### config.mk
export PLATFORM = asap7
export DESIGN_NAME = pe_acc
export DESIGN_NICKNAME = d
export VERILOG_FILES = /design/src/rtl/pe_pkg.sv /design/src/rtl/pe_sat.sv /design/src/rtl/pe_acc.sv
export SDC_FILE = /design/constraint.sdc
export NUM_CORES = 1
export LEC_CHECK = 0
export CORE_MARGIN = 1
export CORE_UTILIZATION = 25
export CORNER = TC
export DETAILED_ROUTE_END_ITERATION = 10
export DONT_BUFFER_PORTS = 1
export GPL_ROUTABILITY_DRIVEN = 1
export GPL_TIMING_DRIVEN = 0
export SYNTH_ARGS = -nofsm -noshare
export SYNTH_HDL_FRONTEND = slang
export SYNTH_SLANG_ARGS = --single-unit
export TNS_END_PERCENT = 1
### constraint.sdc
# times in ps, capacitances in fF
create_clock -name clk -period 1300 [get_ports clk]
set_input_delay 390 -clock clk [delete_from_list [all_inputs] [get_ports clk]]
set_output_delay 390 -clock clk [all_outputs]
set_load 3 [all_outputs]
### src/rtl/pe_pkg.sv
// pe_pkg: state encodings and saturation bounds shared by the pe_acc processing element.
package pe_pkg;
    typedef enum logic {ST_EMPTY = 1'b0, ST_ACCUM = 1'b1} state_t;
    localparam int BOUND_W = 66;
    typedef logic signed [BOUND_W-1:0] bound_t;
    function automatic bound_t sat_max(input int k, input logic sn);
        return sn ? (bound_t'(1) <<< (k - 1)) - bound_t'(1) : (bound_t'(1) <<< k) - bound_t'(1);
    endfunction
    function automatic bound_t sat_min(input int k, input logic sn);
        return sn ? -(bound_t'(1) <<< (k - 1)) : '0;
    endfunction
endpackage

### src/rtl/pe_sat.sv
// pe_sat: combinational ACC_W->K saturate/truncate with an out-of-range flag.
module pe_sat
    import pe_pkg::*;
#(
    parameter int ACC_W = 24,
    parameter int K     = 8
) (
    input  logic [ACC_W-1:0] val,
    input  logic             sn,
    input  logic             sat_en,
    output logic [K-1:0]     res,
    output logic             ovf
);
    bound_t v;
    logic hi, lo;
    always_comb begin
        v   = sn ? bound_t'($signed(val)) : bound_t'({1'b0, val});
        hi  = v > sat_max(K, sn);
        lo  = v < sat_min(K, sn);
        ovf = hi | lo;
        res = !sat_en ? val[K-1:0] : hi ? K'(sat_max(K, sn)) : lo ? K'(sat_min(K, sn)) : val[K-1:0];
    end
endmodule

### src/rtl/pe_acc.sv
// pe_acc: systolic PE forwarding operands east/south, multiplying, accumulating a
// tile and handing the saturated result downstream over valid/ready.
module pe_acc
    import pe_pkg::*;
#(
    parameter int N     = 8,
    parameter int K     = 8,
    parameter int ACC_W = 2*N+8
) (
    input  logic         clk,
    input  logic         rst,
    input  logic         sn,
    input  logic         sat_en,
    input  logic         in_vld,
    input  logic         in_last,
    input  logic [N-1:0] a_in,
    input  logic [N-1:0] b_in,
    output logic [N-1:0] a_out,
    output logic [N-1:0] b_out,
    output logic         vld_out,
    output logic         last_out,
    output logic [K-1:0] res_data,
    output logic         res_ovf,
    output logic         res_vld,
    input  logic         res_rdy,
    output logic         stall
);
    state_t state;
    logic [2*N-1:0] p1, a_x, b_x;
    logic p1_vld, p1_last, load, wrap, wrap_base, carry, step_wrap, sat_ovf;
    logic [ACC_W-1:0] acc, base, ext, sum;
    logic [K-1:0] sat_res;

    assign stall = res_vld & ~res_rdy & p1_vld & p1_last;
    assign load  = p1_vld & p1_last & ~stall;

    // Operands are widened per sn so one 2N x 2N multiply serves both signednesses.
    always_comb begin
        a_x          = sn ? (2*N)'($signed(a_out)) : (2*N)'(a_out);
        b_x          = sn ? (2*N)'($signed(b_out)) : (2*N)'(b_out);
        base         = state == ST_EMPTY ? '0 : acc;
        wrap_base    = state == ST_ACCUM & wrap;
        ext          = sn ? ACC_W'($signed(p1)) : ACC_W'(p1);
        {carry, sum} = {1'b0, base} + {1'b0, ext};
        step_wrap    = sn ? (base[ACC_W-1] == ext[ACC_W-1]) & (sum[ACC_W-1] != base[ACC_W-1]) : carry;
    end

    pe_sat #(.ACC_W(ACC_W), .K(K)) u_sat (
        .val(sum), .sn(sn), .sat_en(sat_en), .res(sat_res), .ovf(sat_ovf)
    );

    always_ff @(posedge clk or negedge rst) begin
        if (!rst) begin
            state    <= ST_EMPTY;
            a_out    <= '0;
            b_out    <= '0;
            vld_out  <= 1'b0;
            last_out <= 1'b0;
            p1       <= '0;
            p1_vld   <= 1'b0;
            p1_last  <= 1'b0;
            acc      <= '0;
            wrap     <= 1'b0;
            res_data <= '0;
            res_ovf  <= 1'b0;
            res_vld  <= 1'b0;
        end else begin
            if (!stall) begin
                vld_out  <= in_vld;
                last_out <= in_vld & in_last;
                p1_vld   <= vld_out;
                p1_last  <= last_out;
                if (in_vld) begin
                    a_out <= a_in;
                    b_out <= b_in;
                end
                if (vld_out) p1 <= a_x * b_x;
            end
            if (p1_vld & !stall) begin
                state <= p1_last ? ST_EMPTY : ST_ACCUM;
                acc   <= p1_last ? '0 : sum;
                wrap  <= !p1_last & (wrap_base | step_wrap);
            end
            if (load) begin
                res_data <= sat_res;
                res_ovf  <= sat_ovf | wrap_base | step_wrap;
            end
            res_vld <= load | (res_vld & !res_rdy);
        end
    end
endmodule

### asap7_excerpts/config.mk
# From asap7/config.mk (excerpt)
# The design's config.mk overrides what is set with ?=.
export DONT_USE_CELLS          = *x1p*_ASAP7* *xp*_ASAP7*
export DONT_USE_CELLS          += SDF* ICG*
export MIN_ROUTING_LAYER       ?= M2
export MIN_CLK_ROUTING_LAYER   ?= M4
export MAX_ROUTING_LAYER       ?= M7
### asap7_excerpts/tech.lef
# From asap7/lef/asap7_tech_1x_201209.lef (excerpt)
LAYER M1
  TYPE ROUTING ;
  DIRECTION VERTICAL ;
  PITCH 0.036 ;
  WIDTH 0.018 ;
END M1
LAYER M2
  TYPE ROUTING ;
  DIRECTION HORIZONTAL ;
  WIDTH 0.018 ;
  PITCH 0.045 0.036 ;
END M2
LAYER M3
  TYPE ROUTING ;
  DIRECTION VERTICAL ;
  PITCH 0.036 ;
  WIDTH 0.018 ;
END M3
LAYER M4
  TYPE ROUTING ;
  DIRECTION HORIZONTAL ;
  PITCH 0.048 ;
  WIDTH 0.024 ;
END M4
LAYER M5
  TYPE ROUTING ;
  DIRECTION VERTICAL ;
  PITCH 0.048 ;
  WIDTH 0.024 ;
END M5
LAYER M6
  TYPE ROUTING ;
  DIRECTION HORIZONTAL ;
  PITCH 0.064 ;
  WIDTH 0.032 ;
END M6
LAYER M7
  TYPE ROUTING ;
  DIRECTION VERTICAL ;
  PITCH 0.064 ;
  WIDTH 0.032 ;
  TYPE ROUTING ;
  DIRECTION VERTICAL ;
END M7
# From asap7/lef/asap7sc7p5t_28_R_1x_220121a.lef (excerpt)
SITE asap7sc7p5t
  CLASS CORE ;
  SIZE 0.054 BY 0.270 ;
END asap7sc7p5t
### asap7_excerpts/setRC.tcl
# From asap7/setRC.tcl (excerpt)
# Resistance in kohm and capacitance in fF, per um of wire. Final timing uses extracted values instead.
set_layer_rc -layer M2 -resistance 4.62311E-02 -capacitance 1.84542E-01
set_layer_rc -layer M3 -resistance 3.63251E-02 -capacitance 1.53955E-01
set_layer_rc -layer M4 -resistance 2.03083E-02 -capacitance 1.89434E-01
set_layer_rc -layer M5 -resistance 1.93005E-02 -capacitance 1.71593E-01
set_layer_rc -layer M6 -resistance 1.18619E-02 -capacitance 1.76146E-01
set_layer_rc -layer M7 -resistance 1.25311E-02 -capacitance 1.47030E-01
set_wire_rc -signal -resistance 3.23151E-02 -capacitance 1.73323E-01
set_wire_rc -clock -resistance 5.13971E-02 -capacitance 1.44549E-01
### asap7_excerpts/cells.lib
/* Parts of the Liberty data used for synthesis and timing (excerpt, values as in the source).
   Cells: for some kinds of gate, the type with the most total area after synthesis of run 1. It
   also covers part of the worst setup path after synthesis of run 1. Some of that path's arcs have
   their delay table, in full. Units and nominal conditions, the same in each file, are given once.
   Everything else is left out. */
/* asap7/lib/NLDM/asap7sc7p5t_INVBUF_RVT_TT_nldm_220122.lib.gz */
library (asap7sc7p5t_INVBUF_RVT_TT_nldm_211120) {
  delay_model : table_lookup;
  capacitive_load_unit (1,ff);
  leakage_power_unit : "1pW";
  time_unit : "1ps";
  voltage_unit : "1V";
  input_threshold_pct_fall : 50;
  input_threshold_pct_rise : 50;
  nom_temperature : 25;
  nom_voltage : 0.7;
  output_threshold_pct_fall : 50;
  output_threshold_pct_rise : 50;
  slew_lower_threshold_pct_fall : 10;
  slew_lower_threshold_pct_rise : 10;
  slew_upper_threshold_pct_fall : 90;
  slew_upper_threshold_pct_rise : 90;
  operating_conditions (PVT_0P7V_25C) {
    process : 1;
    temperature : 25;
    voltage : 0.7;
  }
  lu_table_template (delay_template_7x7_x1) {
    variable_1 : input_net_transition;
    variable_2 : total_output_net_capacitance;
  }
  cell (INVx1_ASAP7_75t_R) {
    area : 0.04374;
    pin (Y) {
      direction : output;
      function : "!A";
      max_capacitance : 46.08;
      timing () {
        related_pin : "A";
        timing_sense : negative_unate;
        timing_type : combinational;
        cell_fall (delay_template_7x7_x1) {
          index_1 ("5, 10, 20, 40, 80, 160, 320");
          index_2 ("0.72, 1.44, 2.88, 5.76, 11.52, 23.04, 46.08");
          values ( \
            "6.00518, 8.39622, 13.0781, 22.4237, 41.1426, 78.379, 153.031", \
            "7.71302, 10.1596, 14.8368, 24.1492, 42.761, 80.0613, 154.617", \
            "10.1061, 13.3743, 18.4017, 27.697, 46.399, 83.5346, 158.105", \
            "13.269, 17.8226, 24.5832, 35.049, 53.655, 90.7296, 165.181", \
            "17.3575, 23.7179, 33.1966, 47.1425, 68.0362, 105.158, 179.514", \
            "22.5185, 31.2389, 44.3655, 63.7283, 92.1292, 134.491, 208.906", \
            "28.6074, 40.4989, 58.5851, 85.3283, 124.678, 182.428, 267.697" \
          );
        }
      }
    }
    pin (A) {
      direction : input;
      capacitance : 0.619928;
    }
  }
}
/* asap7/lib/NLDM/asap7sc7p5t_SEQ_RVT_TT_nldm_220123.lib */
library (asap7sc7p5t_SEQ_RVT_TT_nldm_220123) {
  cell (DFFASRHQNx1_ASAP7_75t_R) {
    area : 0.37908;
    leakage_power () {
      value : 288.555;
    }
    pin (QN) {
      direction : output;
      function : "IQN";
      max_capacitance : 46.08;
    }
    pin (CLK) {
      direction : input;
      capacitance : 0.462899;
    }
    pin (D) {
      direction : input;
      capacitance : 0.561679;
    }
    pin (RESETN) {
      direction : input;
      capacitance : 0.73979;
    }
    pin (SETN) {
      direction : input;
      capacitance : 1.07945;
    }
    ff (IQN,IQNN) {
      clear : "!SETN";
      clocked_on : "CLK";
      next_state : "!D";
      preset : "!RESETN";
    }
  }
}
/* asap7/lib/NLDM/asap7sc7p5t_SIMPLE_RVT_TT_nldm_211120.lib.gz */
library (asap7sc7p5t_SIMPLE_RVT_TT_nldm_211120) {
  lu_table_template (delay_template_7x7_x1) {
    variable_1 : input_net_transition;
    variable_2 : total_output_net_capacitance;
  }
  cell (FAx1_ASAP7_75t_R) {
    area : 0.20412;
    leakage_power () {
      value : 212.189;
    }
    pin (CON) {
      direction : output;
      function : "(!A * !B) + (!A * !CI) + (!B * !CI)";
      max_capacitance : 46.08;
    }
    pin (SN) {
      direction : output;
      function : "(A * B * !CI) + (A * !B * CI) + (!A * B * CI) + (!A * !B * !CI)";
      max_capacitance : 46.08;
    }
    pin (A) {
      direction : input;
      capacitance : 1.82696;
    }
    pin (B) {
      direction : input;
      capacitance : 1.99671;
    }
    pin (CI) {
      direction : input;
      capacitance : 1.49446;
    }
  }
  cell (NAND2x1_ASAP7_75t_R) {
    area : 0.08748;
    pin (Y) {
      direction : output;
      function : "(!A) + (!B)";
      max_capacitance : 46.08;
      timing () {
        related_pin : "A";
        timing_sense : negative_unate;
        timing_type : combinational;
        cell_fall (delay_template_7x7_x1) {
          index_1 ("5, 10, 20, 40, 80, 160, 320");
          index_2 ("0.72, 1.44, 2.88, 5.76, 11.52, 23.04, 46.08");
          values ( \
            "7.47976, 9.5856, 13.7298, 21.9732, 38.4309, 71.3278, 137.124", \
            "8.81233, 10.9406, 15.108, 23.3538, 39.8414, 72.7334, 138.525", \
            "10.6367, 13.1409, 17.5877, 25.8649, 42.3261, 75.2554, 141.041", \
            "13.2224, 16.3091, 21.5071, 30.6774, 47.2905, 80.2345, 145.816", \
            "16.2852, 20.5129, 27.1652, 38.1793, 56.6533, 89.7456, 155.222", \
            "19.0939, 25.0875, 34.4201, 48.9438, 71.4605, 108.493, 174.931", \
            "19.7212, 28.5903, 42.0332, 62.3251, 92.2146, 137.981, 212.166" \
          );
        }
      }
    }
    pin (A) {
      direction : input;
      capacitance : 0.990183;
    }
    pin (B) {
      direction : input;
      capacitance : 0.990331;
    }
  }
  cell (XNOR2x2_ASAP7_75t_R) {
    area : 0.16038;
    leakage_power () {
      value : 236.537;
    }
    pin (Y) {
      direction : output;
      function : "(A * B) + (!A * !B)";
      max_capacitance : 92.16;
    }
    pin (A) {
      direction : input;
      capacitance : 0.972655;
    }
    pin (B) {
      direction : input;
      capacitance : 0.940348;
    }
  }
}
# Cells and area after synthesis of run 1, for the excerpt's cell types
# synth_cell_usage
cell,count,total_area_um2
DFFASRHQNx1,72,27.294
XNOR2x2,89,14.274
FAx1,62,12.655
INVx1,130,5.686
NAND2x1,33,2.887
types not in the excerpt (40),655,68.934
total,1041,131.730

# Worst setup path after synthesis of run 1, arc by arc
# OpenSTA, ideal clock, no wires.
# synth_path_start
kind,in2reg
port_arrival_ps,390.0
# synth_path_arcs
cell,arc,edges,in_slew_ps,load_fF,cell_delay_ps,t_out_ps
BUFx2,A to Y,rise to rise,0.0,4.58,22.3,412.3
BUFx2,A to Y,rise to rise,23.9,7.20,35.5,447.8
BUFx2,A to Y,rise to rise,35.2,6.46,37.2,485.0
BUFx2,A to Y,rise to rise,32.3,9.06,41.6,526.5
NAND2x1,A to Y,rise to fall,43.4,2.00,18.7,545.3
FAx1,B to CON,fall to rise,20.7,8.92,89.9,635.2
FAx1,CON to SN,rise to fall,170.4,1.49,41.3,676.5
FAx1,CI to SN,fall to fall,53.4,1.49,65.9,742.4
FAx1,CI to SN,fall to rise,45.7,1.52,60.7,803.1
XNOR2x2,A to Y,rise to fall,59.3,2.00,47.8,850.9
FAx1,B to SN,fall to rise,14.4,0.62,34.2,885.1
INVx1,A to Y,rise to fall,34.5,2.00,19.0,904.2
FAx1,B to CON,fall to rise,21.3,3.21,45.5,949.6
FAx1,CON to SN,rise to fall,74.5,2.12,34.3,983.9
MAJx2,A to Y,fall to fall,50.3,1.93,40.3,1024.3
MAJx2,C to Y,fall to fall,14.9,0.96,29.0,1053.2
MAJx2,C to Y,fall to fall,11.8,1.93,30.4,1083.7
MAJx2,C to Y,fall to fall,14.9,0.96,29.0,1112.6
MAJx2,C to Y,fall to fall,11.8,0.97,28.1,1140.7
XNOR2x2,A to Y,fall to rise,11.1,0.58,28.6,1169.3
OA21x2,A2 to Y,rise to rise,8.9,0.56,19.4,1188.7
# synth_capture
arrival_time_ps,1188.7
required_time_ps,1281.1
slack_ps,92.4

==> impl_metrics.tcl, run 1 <==
set metrics [dict create \
    status "complete, no violations" \
    clk_pin_slew_ps 18 \
    synthArstFlopShare_pct 100.0 \
    grt_max_degree 73 \
    routed.top_layer "M5" \
    dr_wl_m3_mm 1.435 \
    die_x_um 24.95 \
    regToRegSetupSlack_ps 413 \
    clock_sinks 72 \
    crit_chain "BUFx2 -> BUFx2 -> BUFx2 -> BUFx2 -> NAND2x1 -> FAx1 -> FAx1 -> FAx1 -> XNOR2x2 -> FAx1 -> INVx1 -> FAx1 -> MAJx2 -> MAJx2 -> MAJx2 -> MAJx2 -> MAJx2 -> XNOR2x2 -> OA21x2" \
    synth_area_um2 131.7 \
    hp-start "vld_out" \
    postCtsHoldBufs 0 \
    yosysWarnings 1 \
    hold_slack_ps 54.67 \
    final_util_pct 27.37 \
    hold_viol 0 \
    core.rowCount 84 \
    ys_types 45 \
    cp_top_family "adder cells" \
    port_buffers 0 \
    fmax_mhz 802.3 \
    ant_nets 0 \
    clkLatencyLatePin_ps 57 \
    final_common_cell "INVx1" \
    cp_max_fo 10 \
    syn_to_final_growth_pct 7.903 \
    wl_per_cell_um 2.242 \
    ys_seq_area_share_pct 20.72 \
    route.m4.wl_um 242 \
    cpMaxStageDelayCell "FAx1" \
    powerDensity_nw_per_um2 5059 \
    htreeDepth 3 \
    grt_pass1_wl_mm 4.562 \
    cts_made_buffers 9 \
    whs_endpoint "p1_vld" \
    fin_worst_skew_ps 3.942 \
    crit_required_ps 1337 \
    end_kind "flop" \
    p_leak_uw 0.09844 \
    layout.nets 1208 \
    synth_ff_type "DFFASRHQNx1" \
    grt.overflow.total 0 \
    cp-startpoint "sn" \
    r2r-end "p1[15]" \
    drtIter0Drc 181 \
    dr.pass1.iters 5 \
    cts-resized-gates 0 \
    r2r_start "b_out[1]" \
    dp_hpwl_mm 2.349 \
    cp_slowest_stage_delay_ps 143 \
    cp_num_buf_inv 5 \
    reg2regPathDepth 17 \
    rsz0062_at_grt "no" \
    fin_crit_sh_pct 95.88 \
    vias_per_cell 7.090 \
    syn_area_per_cell_um2 0.1265 \
    grtUsageTotal_pct 5.781 \
    period_minus_slack_ps 1246 \
    crit_path_start_kind "primary input" \
    final_cell_mix "INVx1, NOR2x1, XNOR2x2" \
    wl_mm 2.905 \
    clockBufferDepth 2 \
    syn-instance-count 1041 \
    start_util_pct 25.37 \
    io_pins 52 \
    hp-class "flop to flop" \
    postCtsSetupBuffers 0 \
    worst-slew-pin-transition_ps 196.1 \
    root_buffer "BUFx8" \
    drc 0 \
    cts_tree "done" \
    drive_above_1_share_pct 33.69 \
    vias 9189 \
    ir_drop_mv 1.440 \
    routedLengthm2_mm 1.189 \
    place.gp.congestion 0.5642 \
    slew_violations 0 \
    finalSetupViolCount 0 \
    synth-seq-cells 72 \
    critPathArrivalTime_ps 1284 \
    hold-path-cell-count 1 \
    max_cap_viol_count 0 \
    critPathKind "primary input to flop" \
    n_antenna_cell 0 \
    coreArea_um2 519.3 \
    die-area_um2 622.7 \
    grt_pass1_vias 8545 \
    relSlewSlack_pct 38.71 \
    die_h_um 24.95 \
]
## final cells by class
type,instances,area (um2)
plain buffers,69,5.570
clock buffers,11,1.925
clock inverters,5,0.4811
fillers,2320,377.1
inverters,133,5.861
multi-input cells,766,92.96
flip-flops and latches,72,27.29
well taps,168,4.899
tie cells,72,3.149
## state kept, by name, summed over array words and instances (netlist names), 8 cells and up
signal / flops
p1: 16
a_out: 8
b_out: 8
acc: 24
res_data: 8
## routing by layer
| metal | vias to the layer above | track usage, % |
|---|---|---|
| M4 | 35 | 1.884 |
| M6 | 0 | 0 |
| M3 | 432 | 11.77 |
| M1 | 3402 | - |
| M2 | 5320 | 13.56 |
| M5 | 0 | 0.8093 |
| M7 | - | 0 |
## metrics by stage
step	power, uW	setup TNS, ps	cell area (um2)	std cells	setup WS, ps
6_report	719.1	0	142.1	1296	53.54
2_1_floorplan	611.4	0	134.8	1112	92.45
3_3_place_gp	657.3	0	139.7	1280	3.036
3_5_place_dp	662.3	-0.2097	139.7	1280	-0.2097
5_1_grt	749.5	0	142.1	1296	16.53
4_1_cts	721.7	0	142.1	1296	57.15
## where the power goes
| part | switching (uW) | internal, uW | leakage [uW] |
|---|---|---|---|
| combinational | 272 | 274 | 0.0827 |
| clock | 27.9 | 30.8 | 0.00321 |
| sequential | 22.8 | 91.4 | 0.0126 |
| total | 323 | 396 | 0.0984 |
## cells in the mapped netlist, types with 29 or more instances
cell | instances | share of area, %
MAJx2 | 29 | 2.9
AND3x1 | 31 | 2.1
OR3x1 | 44 | 2.9
DFFASRHQNx1 | 72 | 21
INVx1 | 130 | 4.3
OR2x2 | 41 | 2.7
FAx1 | 62 | 9.6
NAND2x1 | 33 | 2.2
XNOR2x2 | 89 | 11
AO21x1 | 65 | 4.3
NOR2x1 | 103 | 6.8
XOR2x2 | 31 | 3.8
BUFx2 | 58 | 3.2
OA21x2 | 43 | 3.3
## logic make-up after synthesis
logic type	after synthesis	synth area share (%)
adder cells (fa/ha/maj)	91	12.50
XOR/XNOR	124	15.14
buffers and inverters	202	8.677
other	1	0.03320
AO/OA/AOI/OAI	225	20.04
flip-flops	72	20.72
AND/OR/NAND/NOR	326	22.89
## worst max-delay path by stage
stage                     endpoint  slack [ps]  cells after the start
after detailed placement    p1[15]        -0.2                     19
after CTS                   p1[15]          57                     19
final                       p1[15]          54                     19
after floorplan             p1[15]          92                     19
after global placement      p1[15]           3                     19
after global routing        p1[15]          17                     19
Note: power is estimated with default switching activity, not from simulation.
==> run 2, diff against run 1 <==
Settings changed: ABC_AREA from default to 1, CAP_MARGIN from default to 20, TNS_END_PERCENT 1 to 30.
==> impl_metrics.tcl, run 2 <==
set metrics [dict create \
    status "complete, no violations" \
    drtIter0Drc 113 \
    fin_crit_sh_pct 90.91 \
    n_antenna_cell 0 \
    yosys.area.top_type "DFFASRHQNx1" \
    slew_violations 0 \
    core.rowCount 83 \
    grt_max_degree 73 \
    drc 0 \
    yosysWarnings 1 \
    dp_hpwl_mm 2.106 \
    final_util_pct 27.37 \
    ys_types 34 \
    clk_pin_slew_ps 17 \
    period_minus_slack_ps 1182 \
    cts_tree "done" \
    largest_reg_flops 24 \
    layout.nets 1221 \
    die_x_um 24.64 \
    grt_pass1_wl_mm 4.031 \
    cp_max_fo 10 \
    clock_sinks 72 \
    vias_per_cell 6.293 \
    crit_path_start_kind "primary input" \
    pre_cts_ws_ps 53.91 \
    finalSetupViolCount 0 \
    start_util_pct 25.34 \
    wl_mm 2.450 \
    layout_setup_ws_ps 118.2 \
    postCtsHoldBufs 0 \
    io_pins 52 \
    synthArstFlopShare_pct 100.0 \
    grt_pass1_vias 7984 \
    synth_ff_type "DFFASRHQNx1" \
    hold_viol 0 \
    port_buffers 0 \
    max_cap_viol_count 0 \
    placed_cell_area_um2 136.1 \
    syn_to_final_growth_pct 8.020 \
    cts-resized-gates 0 \
    hp-class "flop to flop" \
    dr.pass1.iters 3 \
    end_kind "flop" \
    synth_top_area_share_pct 21.29 \
    fmax_mhz 846.2 \
    top_regs "acc (24), p1 (16)" \
    final_cell_area_um2 138.5 \
    hold-path-cell-count 1 \
    cts_made_buffers 9 \
    syn_area_per_cell_um2 0.1216 \
    postCtsSetupBuffers 0 \
    die-area_um2 607.2 \
    htreeDepth 3 \
    critPathArrivalTime_ps 1229 \
    fin_setup_tns_ps 0 \
    root_buffer "BUFx8" \
    relSlewSlack_pct 33.78 \
    place.gp.congestion 0.5792 \
    rsz0062_at_grt "no" \
    reg2regPathDepth 20 \
    coreArea_um2 505.8 \
    ys_seq_area_share_pct 21.29 \
    crit_required_ps 1347 \
    clkLatencyLatePin_ps 55 \
    ant_nets 0 \
    fin_worst_skew_ps 3.785 \
    synth.area.top_cells "DFFASRHQNx1, XOR2x2, NOR2x1, FAx1, INVx1" \
    vias 8225 \
    worst-slew-pin-transition_ps 211.9 \
    die_h_um 24.64 \
    p_total_uw 661.4 \
    p_leak_uw 0.09371 \
    powerDensity_nw_per_um2 4777 \
    drive_above_1_share_pct 23.23 \
    synth-seq-cells 72 \
    synth_top_cells_by_count "INVx1, NOR2x1, XOR2x2" \
    wl_per_cell_um 1.875 \
    ir_drop_mv 1.094 \
    grtUsageTotal_pct 5.065 \
    final_cell_mix "INVx1, NOR2x1, XOR2x2" \
    synth_area_um2 128.2 \
    final_common_cell "INVx1" \
    syn-instance-count 1054 \
    grt.overflow.total 0 \
    critPathKind "primary input to flop" \
    synthMostInstantiatedCell "INVx1" \
    max_flop_register "acc" \
    clockBufferDepth 2 \
]
## run 2: power breakdown
part           leakage [uW]  total [uW]  switching [uW]  internal [uW]
logic                0.0783         496             274            222
clock network       0.00311        56.9            27.3           29.7
registers            0.0123         108            19.4           89.1
total                0.0937         661             320            341
## run 2: layer usage
layer | global-route usage, % | vias up | wire [um]
M1 | - | 3213 | -
M2 | 11.37 | 4735 | 974
M3 | 11.03 | 251 | 1292
M4 | 1.325 | 26 | 153
M5 | 0.6746 | 0 | 30
M6 | 0 | 0 | 0
M7 | 0 | - | 0
## run 2: cells by family after synthesis
kind of cell               Yosys count  synth area share, %
AOI/OAI and AO/OA                  209                18.44
xor gates and xnor gates           125                15.64
and+or+nand+nor                    347                25.20
buffers and inverters              236                9.316
adders and majority gates           64                10.08
other                                1              0.03413
DFF                                 72                21.29
## run 2: worst paths after layout
kind	start	endpoint	slack (ps)
worst max register to register	a_out[7]	p1[15]	377
worst max-delay path	sn	p1[15]	118
worst min register to register	wrap	wrap	58
worst min-delay path	wrap	wrap	58
max in group asynchronous	rst	acc[16]	966
min in group asynchronous	rst	p1_last	310
## run 2: stage by stage
step	std cells	hold WS (ps)
6_report	1307	58.48
5_1_grt	1307	59.78
4_1_cts	1307	58.65
3_5_place_dp	1291	58.66
3_3_place_gp	1291	58.11
2_1_floorplan	1125	56.03
## run 2: worst max-delay path: stages
cell	delay, ps
BUFx2	41
AND2x2	31
INVx1	18
FAx1	149
FAx1	77
FAx1	73
XOR2x2	48
FAx1	42
INVx1	21
FAx1	66
NOR2x1	27
OR3x1	32
AND2x2	22
AOI211x1	20
NOR2x1	22
OAI22x1	17
XOR2x2	32
XOR2x2	33
XNOR2x2	35
AO21x1	21
## run 2: area by class of cell
cell class / count / area (um2)
clock inverter: 5 / 0.4811
tap: 166 / 4.841
fill: 2249 / 367.4
clock buffer: 11 / 1.852
buffer: 31 / 2.887
tie: 72 / 3.149
inverter: 205 / 9.054
multi-input combinational: 745 / 88.89
sequential: 72 / 27.29
==> run 3, diff against run 2 <==
Settings changed: CELL_PAD_IN_SITES_DETAIL_PLACEMENT from default to 0, CELL_PAD_IN_SITES_GLOBAL_PLACEMENT from default to 2, CORE_UTILIZATION 25 to 23, PLACE_DENSITY_LB_ADDON from default to 0.1, RECOVER_POWER from default to 25.
==> impl_metrics.tcl, run 3 (same netlist as run 2, synthesis figures left out) <==
set metrics [dict create \
    dp_hpwl_mm 2.648 \
    reg2regPathDepth 20 \
    dr.pass1.iters 4 \
    vias 8093 \
    coreArea_um2 553.0 \
    port_buffers 0 \
    grt_max_degree 73 \
    routed.top_layer "M5" \
    n_antenna_cell 0 \
    postCtsSetupBuffers 0 \
    layout.nets 1221 \
    routedLengthm2_mm 1.327 \
    max_flop_register "acc" \
    placed_cell_area_um2 136.4 \
    grt_pass1_wl_mm 4.702 \
    clk_pin_slew_ps 17 \
    fin_worst_skew_ps 3.362 \
    cts_made_buffers 9 \
    postCtsHoldBufs 0 \
    drtIter0Drc 214 \
    core.rowCount 87 \
    crit_required_ps 1340 \
    fin_crit_sh_pct 90.54 \
    r2r-end "p1[15]" \
    top_regs "acc (24), p1 (16)" \
    syn_to_final_growth_pct 8.281 \
    slew_violations 0 \
    vias_per_cell 6.154 \
    largest_reg_flops 24 \
    rsz0062_at_grt "no" \
    cts_tree "done" \
    drc 0 \
    cp_max_fo 10 \
    die_h_um 25.61 \
    worst-slew-pin-transition_ps 225.3 \
    start_util_pct 23.18 \
    final_cell_mix "INVx1, NOR2x1, XOR2x2" \
    ir_drop_mv 0.9990 \
    clock_sinks 72 \
    critPathArrivalTime_ps 1217 \
    regToRegSetupSlack_ps 365 \
    critPathKind "primary input to flop" \
    cp-startpoint "sn" \
    route.m4.wl_um 129 \
    finalSetupViolCount 0 \
    crit_path_start_kind "primary input" \
    grt_pass1_vias 7885 \
    fillCellCount 2651 \
    htreeDepth 3 \
    hold_viol 0 \
    period_minus_slack_ps 1177 \
    wl_per_cell_um 2.351 \
    io_pins 52 \
    hp-class "flop to flop" \
    grtUsageTotal_pct 6.000 \
    clkLatencyLatePin_ps 58 \
    cts-resized-gates 0 \
    hold_slack_ps 58.19 \
    powerDensity_nw_per_um2 4822 \
    setup.worst_path.end "p1[15]" \
    max_cap_viol_count 0 \
    die_x_um 25.61 \
    final_cell_area_um2 138.8 \
    grt.overflow.total 0 \
    wl_mm 3.092 \
    ant_nets 0 \
    fmax_mhz 849.6 \
    r2r_start "a_out[7]" \
    status "complete, no violations" \
    relSlewSlack_pct 29.60 \
    dr_wl_m3_mm 1.590 \
    place.gp.congestion 0.5318 \
    p_leak_uw 0.09390 \
    final_common_cell "INVx1" \
    fin_setup_tns_ps 0 \
    die-area_um2 655.7 \
    hold-path-cell-count 1 \
    clockBufferDepth 2 \
    root_buffer "BUFx8" \
    drive_above_1_share_pct 23.23 \
    end_kind "flop" \
]
-- run 3: layer usage --
layer	track usage (%)	up-vias
M1	-	3210
M2	13.55	4670
M3	12.59	174
M4	2.002	39
M5	0.8625	0
M6	0	0
M7	0	-
-- run 3: per-stage QoR --
step / power, uW / setup WS [ps] / utilization, % / instances
final: 669.2 / 123.0 / 25.09 / 1315
after global routing: 707.3 / 68.65 / 25.09 / 1315
after CTS: 680.6 / 104.6 / 25.09 / 1315
after detailed placement: 619.0 / 40.67 / 24.65 / 1299
after global placement: 618.4 / 43.41 / 24.65 / 1299
after floorplan: 567.3 / 156.3 / - / 1125
-- run 3: layout make-up --
type	count	area (um2)	area share, %
buffer	31	2.887	2.080
clock buffer	11	1.983	1.429
clock inverter	5	0.4520	0.3257
inverter	205	9.054	6.524
multi-input combinational	745	88.89	64.05
sequential	72	27.29	19.67
tap	174	5.074	3.656
tie	72	3.149	2.269
-- run 3: worst min path at each step --
stage | start | to
2_1_floorplan | wrap | wrap
6_report | res_data[6] | res_data[6]
3_3_place_gp | wrap | wrap
4_1_cts | wrap | wrap
3_5_place_dp | res_data[3] | res_data[3]
5_1_grt | res_data[2] | res_data[2]
-- run 3: worst max-delay path, cell delays in order --
cell and delay [ps]:
BUFx2 36, AND2x2 32, INVx1 18, FAx1 155, FAx1 75, FAx1 45, FAx1 51, INVx1 23
FAx1 43, INVx1 20, FAx1 77, XNOR2x2 52, NOR2x1 14, AOI211x1 25, NOR2x1 24, OAI22x1 18
XOR2x2 37, XOR2x2 27, XNOR2x2 29, AO21x1 18
-- run 3: report_power, final --
group	switching (uW)	internal, uW
sequential	19.6	89.1
combinational	277	222
clock	28.8	32.0
